## config.mk

```make
export PLATFORM = ihp-sg13g2
export DESIGN_NAME = dcache_req_arbiter
export DESIGN_NICKNAME = d
export VERILOG_FILES = /design/src/rtl/dcache_req_arbiter.sv
export SDC_FILE = /design/constraint.sdc
export NUM_CORES = 1
export LEC_CHECK = 0
export ABC_AREA = 1
export ABC_CLOCK_PERIOD_IN_PS = 1350
export BUFFER_PORTS_ARGS = -buffer_cell sg13g2_buf_2
export CORE_MARGIN = 25
export CORE_UTILIZATION = 31
export DETAILED_ROUTE_END_ITERATION = 8
export PLACE_DENSITY = 0.84
export SETUP_SLACK_MARGIN = 0.3
export SYNTH_ARGS = -nofsm -noshare
export SYNTH_HDL_FRONTEND = slang
export SYNTH_SLANG_ARGS = --single-unit
```

## constraint.sdc

```tcl
create_clock -name clk -period 1.35 [get_ports clk]
set_clock_uncertainty 0.2 [all_clocks]
set_input_delay 0.0675 -clock clk [delete_from_list [all_inputs] [get_ports clk]]
set_output_delay 0.0675 -clock clk [all_outputs]
set_load 0.1 [all_outputs]
```

## src/rtl/dcache_req_arbiter.sv

```systemverilog
// Arbitrates the d1/d2 memory slots onto the single dcache request port and routes responses back in order.
// Optional: DCACHE_ARB_FULL_BYPASS_EN lets a request issue at full occupancy when a response retires in the same cycle.
module dcache_req_arbiter #(
  parameter int DEPTH = 4
) (
  input  logic        clk,
  input  logic        reset,
  input  logic        d1_valid,
  input  logic        d2_valid,
  input  logic        d1_we,
  input  logic        d2_we,
  input  logic [1:0]  d1_size,
  input  logic [1:0]  d2_size,
  input  logic [3:0]  d1_wstrb,
  input  logic [3:0]  d2_wstrb,
  input  logic [31:0] d1_pa,
  input  logic [31:0] d2_pa,
  input  logic [31:0] d1_wdata,
  input  logic [31:0] d2_wdata,
  input  logic        d1_uncached,
  input  logic        d2_uncached,
  output logic        d1_addr_ok,
  output logic        d2_addr_ok,
  output logic        d1_data_ok,
  output logic        d2_data_ok,
  output logic [31:0] d1_rdata,
  output logic [31:0] d2_rdata,
  output logic        dcache_req,
  output logic        dcache_wr,
  output logic [1:0]  dcache_size,
  output logic [3:0]  dcache_wstrb,
  output logic [31:0] dcache_addr,
  output logic [31:0] dcache_wdata,
  output logic        dcache_uncached,
  input  logic        dcache_addr_ok,
  input  logic        dcache_data_ok,
  input  logic [31:0] dcache_rdata
);

  // state   | meaning
  // IDLE    | no held grant, arbitrate d1 over d2
  // HOLD_D1 | d1 issued but not accepted, grant pinned to d1
  // HOLD_D2 | d2 issued but not accepted, grant pinned to d2
  typedef enum logic [1:0] {
    IDLE    = 2'd0,
    HOLD_D1 = 2'd1,
    HOLD_D2 = 2'd2
  } state_t;

  localparam int CW = $clog2(DEPTH) + 1;

  state_t           state, state_nxt;
  logic [DEPTH-1:0] id_q;
  logic [CW-1:0]    wr_ptr, rd_ptr, count;
  logic             gnt_d1, gnt_d2, gnt_valid, gnt_unc;
  logic             empty, full, full_block, blocked;
  logic             push, pop, head;

  function automatic logic [CW-1:0] ptr_inc(input logic [CW-1:0] p);
    return (p == CW'(DEPTH - 1)) ? '0 : p + CW'(1);
  endfunction

  assign empty = (count == '0);
  assign full  = (count == CW'(DEPTH));
  assign pop   = dcache_data_ok && !empty;
  assign push  = dcache_req && dcache_addr_ok;

`ifdef DCACHE_ARB_FULL_BYPASS_EN
  assign full_block = full && !pop;
`else
  assign full_block = full;
`endif

  always_comb begin
    head = 1'b0;
    for (int i = 0; i < DEPTH; i++) begin
      if (rd_ptr == CW'(i)) head = id_q[i];
    end
  end

  // Response side: the registered head entry picks the slot, data passes straight through.
  assign d1_data_ok = pop && !head;
  assign d2_data_ok = pop && head;
  assign d1_rdata   = dcache_rdata;
  assign d2_rdata   = dcache_rdata;

  always_ff @(posedge clk or negedge reset) begin
    if (!reset) begin
      state <= IDLE;
    end else begin
      state <= state_nxt;
    end
  end

  always_comb begin
    state_nxt       = state;
    gnt_d1          = 1'b0;
    gnt_d2          = 1'b0;
    dcache_req      = 1'b0;
    dcache_wr       = 1'b0;
    dcache_size     = '0;
    dcache_wstrb    = '0;
    dcache_addr     = '0;
    dcache_wdata    = '0;
    dcache_uncached = 1'b0;
    d1_addr_ok      = 1'b0;
    d2_addr_ok      = 1'b0;

    case (state)
      IDLE: begin
        if (d1_valid)      gnt_d1 = 1'b1;
        else if (d2_valid) gnt_d2 = 1'b1;
      end
      HOLD_D1: gnt_d1 = d1_valid;
      HOLD_D2: gnt_d2 = d2_valid;
      default: ;
    endcase

    gnt_valid = gnt_d1 || gnt_d2;
    gnt_unc   = (gnt_d1 && d1_uncached) || (gnt_d2 && d2_uncached);
    // Uncached accesses are strongly ordered: they wait until nothing is outstanding.
    blocked   = full_block || (gnt_unc && !empty);
    dcache_req = reset && gnt_valid && !blocked;

    if (gnt_d1) begin
      dcache_wr       = d1_we;
      dcache_size     = d1_size;
      dcache_wstrb    = d1_wstrb;
      dcache_addr     = d1_pa;
      dcache_wdata    = d1_wdata;
      dcache_uncached = d1_uncached;
    end else if (gnt_d2) begin
      dcache_wr       = d2_we;
      dcache_size     = d2_size;
      dcache_wstrb    = d2_wstrb;
      dcache_addr     = d2_pa;
      dcache_wdata    = d2_wdata;
      dcache_uncached = d2_uncached;
    end

    d1_addr_ok = gnt_d1 && push;
    d2_addr_ok = gnt_d2 && push;

    case (state)
      IDLE: begin
        if (dcache_req && !dcache_addr_ok) state_nxt = gnt_d1 ? HOLD_D1 : HOLD_D2;
      end
      HOLD_D1: begin
        if (!d1_valid || push) state_nxt = IDLE;
      end
      HOLD_D2: begin
        if (!d2_valid || push) state_nxt = IDLE;
      end
      default: state_nxt = IDLE;
    endcase
  end

  always_ff @(posedge clk or negedge reset) begin
    if (!reset) begin
      id_q   <= '0;
      wr_ptr <= '0;
      rd_ptr <= '0;
      count  <= '0;
    end else begin
      if (push) begin
        for (int i = 0; i < DEPTH; i++) begin
          if (wr_ptr == CW'(i)) id_q[i] <= gnt_d2;
        end
        wr_ptr <= ptr_inc(wr_ptr);
      end
      if (pop) rd_ptr <= ptr_inc(rd_ptr);
      case ({push, pop})
        2'b10:   count <= count + CW'(1);
        2'b01:   count <= count - CW'(1);
        default: count <= count;
      endcase
    end
  end

endmodule

```

==> metrics.csv, run 1 <==
stage,metric,value,unit
timing,timing.final.ws_setup,-0.219,ns
yosys,synth_compound_area_share,20.3,%
yosys,synth-seq-area-share,20.1,%
clocking,cts_tree,done,
yosys,synth-xor-area-share,2.38,%
route,via_per_inst,5.60,
route,wire_per_inst,37.3,µm
clocking,cts_max_path_buffers,2,
clocking,clk_latency,0.19,ns
layout,num-nets-final,855,
global_routing,antenna_found_initial,0,
route,drc_errors,0,
timing,fin_crit_sh,116,%
yosys,synth_seq_cells,15,
place,place_congestion,0.586,
timing,final-max-slew-violation-count,0,
power_and_ir_drop,p_sw_share,50.8,%
worst_setup_path,crit_path_start_kind,register,
clocking,clockRootBuffer,buf_4,
worst_setup_path,worstPathRequired,1.20,ns
job,maxCapViolCount,0,
die,start_util,32.0,%
clocking,cts.sinks,15,
yosys,netlist_top_cells_area,"dfrbpq_1, nand2_1, o21ai_1",
timing,hold_viol,0,
timing,finalSetupViolCount,86,
yosys,syn_nets,584,
die,ios,323,
global_routing,grt_max_degree,9,
die,num_rows,28,
layout,area_growth,158,%
global_routing,grt_pass1_wl,32900,µm
status,status,"finished, violations left",
timing,relSlewSlack,65.8,%
yosys,syn_inst,402,
timing,final.min_clock_period,1.57,ns
layout,antenna_cells,0,
yosys,yosys.area.top_type_share,20.1,%
place,placedInstanceArea,7930,µm²
place,dp_hpwl,16100,µm
layout,layout-drive-gt1-share,48.1,%
global_routing,metal3_usage,16.2,%
global_routing,track_usage,12.2,%
die,design.core.area,11400,µm²
power_and_ir_drop,switchingPower,3.96,mW
route,drt.antenna.violating_nets,0,
yosys,synth_mux_area_share,0,%
yosys,synth_commonest_cells,"nand2_1, inv_1, buf_1",
worst_setup_path,critPathArrivalTime,1.42,ns
worst_setup_path,worstSetupPathType,register to register,
clocking,cts_buffers,5,
global_routing,grt_util_metal4,1.16,%
route,dr.pass1.iters,4,
power_and_ir_drop,p_clk_share,3.7,%
yosys,synth_comb_area_leader,buffers and inverters,
global_routing,use_metal2,33.5,%
worst_setup_path,path_max_fanout,6,
yosys,ys_warn_count,1,
place,io_buffer_count,226,
power_and_ir_drop,p_per_area,825,nW/µm²
route,detail_route.iter0.violations,346,
global_routing,grt_overflow,0,
yosys,synth.distinct_cells,20,
global_routing,grt_busiest_layer,Metal2,
worst_setup_path,endpoint_kind,register,
layout,fill_cells,364,
yosys,synth.cell_area,3660,µm²
yosys,synth_area_per_cell,9.10,µm²
yosys,synth_ff_type,dfrbpq_1,
die,die_h,159,µm
timing,drv_fanout,0,
route,via_count,3773,
die,die_x,159,µm
min_path,worst_hold_path_type,primary input to register,
status,violations,setup timing,
route,finalWirelength,25100,µm
yosys,synth_most_common_cell,nand2_1,
timing,tightest_slew,0.858,ns
timing,tns,-10.55,ns
die,nWellTaps,0,
yosys,synth_simple_gate_area_share,27.0,%
power_and_ir_drop,seqPwrFrac,12.8,%
power_and_ir_drop,peakVddDrop,14.5,mV
yosys,yosys.area.top_type,dfrbpq_1,
clocking,cts_max_level,2,
timing,grt_setup_unrepaired,yes,
clocking,clk_pin_slew,0.05,ns
die,die_area,25200,µm²
power_and_ir_drop,totalPowerFinal,7.80,mW
power_and_ir_drop,p_comb_share,83.6,%
layout,finish.instance_area,9450,µm²
power_and_ir_drop,internal_power,3.84,mW
power_and_ir_drop,p_leak,288,nW
layout,fin_util,82.7,%
timing,fmax,637,MHz
global_routing,grt_pass1_vias,3612,
[sequential cells by signal (all words and copies together), names as in the netlist]
register / cells
id_q: 4
count: 3
rd_ptr: 3
wr_ptr: 3
state: 2
[critical path, stage by stage (launching register included)]
cell	delay [ns]
dfrbpq_2	0.19
inv_2	0.03
nand2_2	0.07
buf_4	0.10
inv_8	0.04
nor2_2	0.03
inv_1	0.04
nand2_1	0.08
inv_1	0.05
nand3_1	0.11
buf_2	0.12
buf_8	0.08
nand2_2	0.04
nor2b_2	0.13
xnor2_1	0.12
[layer usage]
metal / routed length [µm] / part of all wire, % / vias up
Metal3: 9250 / 37 / 231
Metal2: 14100 / 56 / 1830
Metal4: 1690 / 6.7 / 10
Metal1: - / - / 1702
Metal5: 71 / 0.28 / -
[cell type report]
class	instances	area, µm²	share of cell area [%]
Inverter	90	515	5.45
Multi-Input combinational cell	216	1920	20.3
Sequential cell	15	746	7.89
Timing Repair Buffer	345	6180	65.4
Clock inverter	1	5.44	0.0576
Clock buffer	7	87.1	0.922
[cells by family after synthesis]
kind of cell / count (synthesis)
AOI/OAI and AO/OA: 82
xor gates and xnor gates: 6
buffers and inverters: 171
DFF: 15
and+or+nand+nor: 128
[placed cells by master (no fill, tap or decap), types with 5 or more instances in the layout]
| cell type | count |
|---|---|
| nor2_2 | 10 |
| dfrbpq_2 | 6 |
| buf_16 | 67 |
| buf_8 | 31 |
| nand4_1 | 5 |
| a21oi_2 | 5 |
| buf_2 | 175 |
| xnor2_1 | 6 |
| o21ai_1 | 74 |
| buf_1 | 34 |
| nand2_1 | 84 |
| inv_1 | 87 |
| nand2_2 | 12 |
| dfrbpq_1 | 9 |
| nand3_1 | 9 |
| buf_4 | 12 |
| dlygate4sd1_1 | 30 |
[path summary, 6_finish.rpt]
| path | startpoint | to | slack [ns] | cells past startpoint |
|---|---|---|---|---|
| worst max-delay path | state[1] | count[0] | -0.22 | 14 |
| worst min-delay path | dcache_addr_ok | state[0] | 0.06 | 5 |
| worst max register to register | state[1] | count[0] | -0.22 | 14 |
| worst min register to register | wr_ptr[2] | wr_ptr[2] | 0.09 | 2 |
| max in group asynchronous | reset | state[1] | 0.64 | 2 |
| min in group asynchronous | reset | id_q[2] | 0.09 | 2 |
[what timing repair did]
item	CTS	global route
endpoints found under the hold margin	69	0
resized for setup	91	85
hold buffers	35	0
endpoints found under the setup margin	91	156
pin swaps	31	24
setup buffers	22	9
[power by group through the flow]
| stage | combinational (mW) | clock, mW | sequential (mW) |
|---|---|---|---|
| 5_1_grt | 6.72 | 0.311 | 1.01 |
| 6_report | 6.52 | 0.286 | 0.994 |
| 3_3_place_gp | 5.14 | 0 | 0.958 |
| 4_1_cts | 6.24 | 0.275 | 0.977 |
| 3_5_place_dp | 5.24 | 0 | 0.969 |
| 2_1_floorplan | 3.08 | 0 | 0.947 |
[stage by stage]
step / std cells / worst slack [ns] / hold slack [ns]
global placement: 600 / 0.0143 / -0.0645
CTS: 665 / -0.139 / -0.0128
floorplan: 402 / -0.178 / -0.0355
detailed placement: 600 / -0.0508 / -0.0645
global route: 674 / -0.313 / 0.0534
finish: 674 / -0.219 / 0.0572
(Power assumes the default switching activity.)
==> run 2, diff against run 1 <==
--- a/config.mk
+++ b/config.mk
@@ -5,11 +5,10 @@
 export SDC_FILE = /design/constraint.sdc
 export NUM_CORES = 1
 export LEC_CHECK = 0
-export ABC_AREA = 1
 export ABC_CLOCK_PERIOD_IN_PS = 1350
 export BUFFER_PORTS_ARGS = -buffer_cell sg13g2_buf_2
 export CORE_MARGIN = 25
-export CORE_UTILIZATION = 31
+export CORE_UTILIZATION = 29
 export DETAILED_ROUTE_END_ITERATION = 8
 export PLACE_DENSITY = 0.84
 export SETUP_SLACK_MARGIN = 0.3
==> metrics.csv, run 2 <==
stage,metric,value,unit
min_path,hp-start,reset,
global_routing,grt_max_degree,9,
die,nWellTaps,0,
power_and_ir_drop,peakVddDrop,10.6,mV
timing,fin_crit_sh,112,%
timing,drv_fanout,0,
yosys,synth_area_per_cell,10.5,µm²
layout,fill_cells,271,
yosys,yosys.area.top_type,a22oi_1,
worst_setup_path,path_max_fanout,3,
timing,fmax,661,MHz
layout,regArea,744,µm²
global_routing,track_usage,13.3,%
route,drt.antenna.violating_nets,0,
timing,tightest_slew,0.868,ns
layout,antenna_cells,0,
yosys,syn_inst,309,
die,die_h,156,µm
place,place_congestion,0.621,
clocking,cts.sinks,15,
timing,worst_hold_slack,0.0257,ns
route,wire_per_inst,47.9,µm
yosys,synth.cell_area,3240,µm²
layout,multiInputGateArea,1530,µm²
worst_setup_path,worstPathRequired,1.08,ns
layout,layout_common_cells,"buf_2, buf_16, a22oi_1, inv_4, dlygate4sd1_1",
clocking,clk_latency,0.18,ns
timing,final.min_clock_period,1.51,ns
die,design.core.area,10700,µm²
layout,layout-drive-gt1-share,66.0,%
route,drc_errors,0,
clocking,clockRootBuffer,buf_4,
layout,regMostFlops,id_q,
die,ios,323,
route,finalWirelength,26500,µm
global_routing,antenna_found_initial,0,
place,io_buffer_count,226,
timing,grt_setup_unrepaired,yes,
route,detail_route.iter0.violations,305,
clocking,cts_max_path_buffers,2,
layout,largest_reg_flops,4,
layout,final_common_cell,buf_2,
timing,finalSetupViolCount,78,
worst_setup_path,critPathArrivalTime,1.24,ns
timing,final-max-slew-violation-count,0,
worst_setup_path,r2r-start,state[1],
yosys,synth_ff_type,dfrbpq_1,
clocking,cts_max_level,2,
die,start_util,30.2,%
yosys,synth-seq-area-share,22.7,%
yosys,ys_warn_count,1,
die,die_x,156,µm
job,maxCapViolCount,0,
yosys,yosys.area.top_type_share,23.8,%
status,status,"finished, violations left",
global_routing,grt_pass1_vias,3325,
yosys,synth.distinct_cells,25,
die,die_area,24300,µm²
timing,relSlewSlack,65.4,%
power_and_ir_drop,p_per_area,616,nW/µm²
clocking,cts_buffers,5,
yosys,syn_nets,491,
worst_setup_path,worstSetupPathType,register to output pin,
worst_setup_path,worstSetupStartpoint,state[1],
power_and_ir_drop,p_leak,265,nW
status,violations,setup timing,
worst_setup_path,crit_path_start_kind,register,
yosys,synth_seq_cells,15,
route,via_per_inst,6.24,
yosys,netlist_top_cells_area,"a22oi_1, dfrbpq_1, buf_1",
place,dp_hpwl,17700,µm
global_routing,grt_pass1_wl,32800,µm
yosys,synth_most_common_cell,inv_1,
timing,hold_viol,0,
worst_setup_path,endpoint_kind,output pin,
die,num_rows,27,
layout,area_growth,193,%
clocking,clk_pin_slew,0.04,ns
route,dr.pass1.iters,5,
layout,num-nets-final,734,
timing,timing.final.ws_setup,-0.162,ns
route,via_count,3448,
min_path,worst_hold_path_type,primary input to register,
layout,fin_util,88.5,%
yosys,synth_commonest_cells,"inv_1, buf_1, a22oi_1",
clocking,cts_tree,done,
global_routing,grt_overflow,0,
## run 2: cell types whose count changed after synthesis, moves of 3 or more
cell,previous run,this run
a22oi_1,0,71
buf_1,79,76
mux2_1,0,5
nand3_1,9,3
o21ai_1,74,4
nor2_1,12,6
and2_1,1,9
buf_2,0,7
xnor2_1,6,3
inv_1,88,78
nand2_1,94,2
## run 2: final timing paths
path                              end  slack, ns  cells past startpoint
setup / recovery           d1_addr_ok      -0.16                      7
hold / removal               state[1]       0.03                      5
setup reg to reg              id_q[1]      -0.15                      8
hold reg to reg             rd_ptr[2]       0.08                      1
max in group asynchronous     id_q[2]       0.53                      3
min in group asynchronous    state[1]       0.12                      2
## run 2: what timing repair did
action,in CTS,in global routing
setup buffers,12,5
resized for setup,50,94
pin swaps,32,20
hold endpoints to repair,66,0
setup endpoints to repair,89,156
hold buffers,35,0
## run 2: power breakdown
| group | internal (mW) | switching [mW] |
|---|---|---|
| combinational | 2.06 | 2.59 |
| sequential | 0.822 | 0.103 |
| clock | 0.155 | 0.120 |
| total | 3.04 | 2.81 |
## run 2: cells by family after synthesis
kind of cell	synth area share, %
flops	22.7
simple gates	11.1
mux	3.98
xor+xnor	2.24
buf+inv	32.1
compound gates	27.9
## run 2: through the flow
stage          setup slack [ns]  std cells  instance area [µm²]  power, mW  setup TNS, ns
2_1_floorplan            -0.664        309                 3870       3.24          -8.43
3_3_place_gp            -0.0414        493                 8190       4.56         -0.323
3_5_place_dp             -0.119        493                 8190       4.66          -1.72
4_1_cts                 -0.0656        548                 9260       5.55          -2.06
5_1_grt                  -0.233        553                 9500       5.99         -11.06
6_report                 -0.162        553                 9500       5.85          -6.14
## run 2: cell type report
cell class / count / area share, %
sequential: 15 / 7.83
clock inverter: 1 / 0.0573
multi-input combinational: 133 / 16.2
clock buffer: 7 / 0.917
timing repair buffer: 319 / 66.5
inverter: 78 / 8.54
## run 2: per-layer routing
layer   vias to the layer above  wire length (µm)  global-route usage, %  share of wire [%]
Metal5                        -                16                      0              0.060
Metal3                      226             11000                   19.6                 42
Metal1                     1464                 -                      -                  -
Metal2                     1754             13900                   34.7                 52
Metal4                        4              1550                  0.549                5.9
## run 2: critical path, cell delays in order (launching register included)
cell	delay, ns
dfrbpq_2	0.20
nor2b_2	0.07
buf_1	0.08
o21ai_1	0.10
o21ai_1	0.22
and2_2	0.18
and2_2	0.13
buf_16	0.09
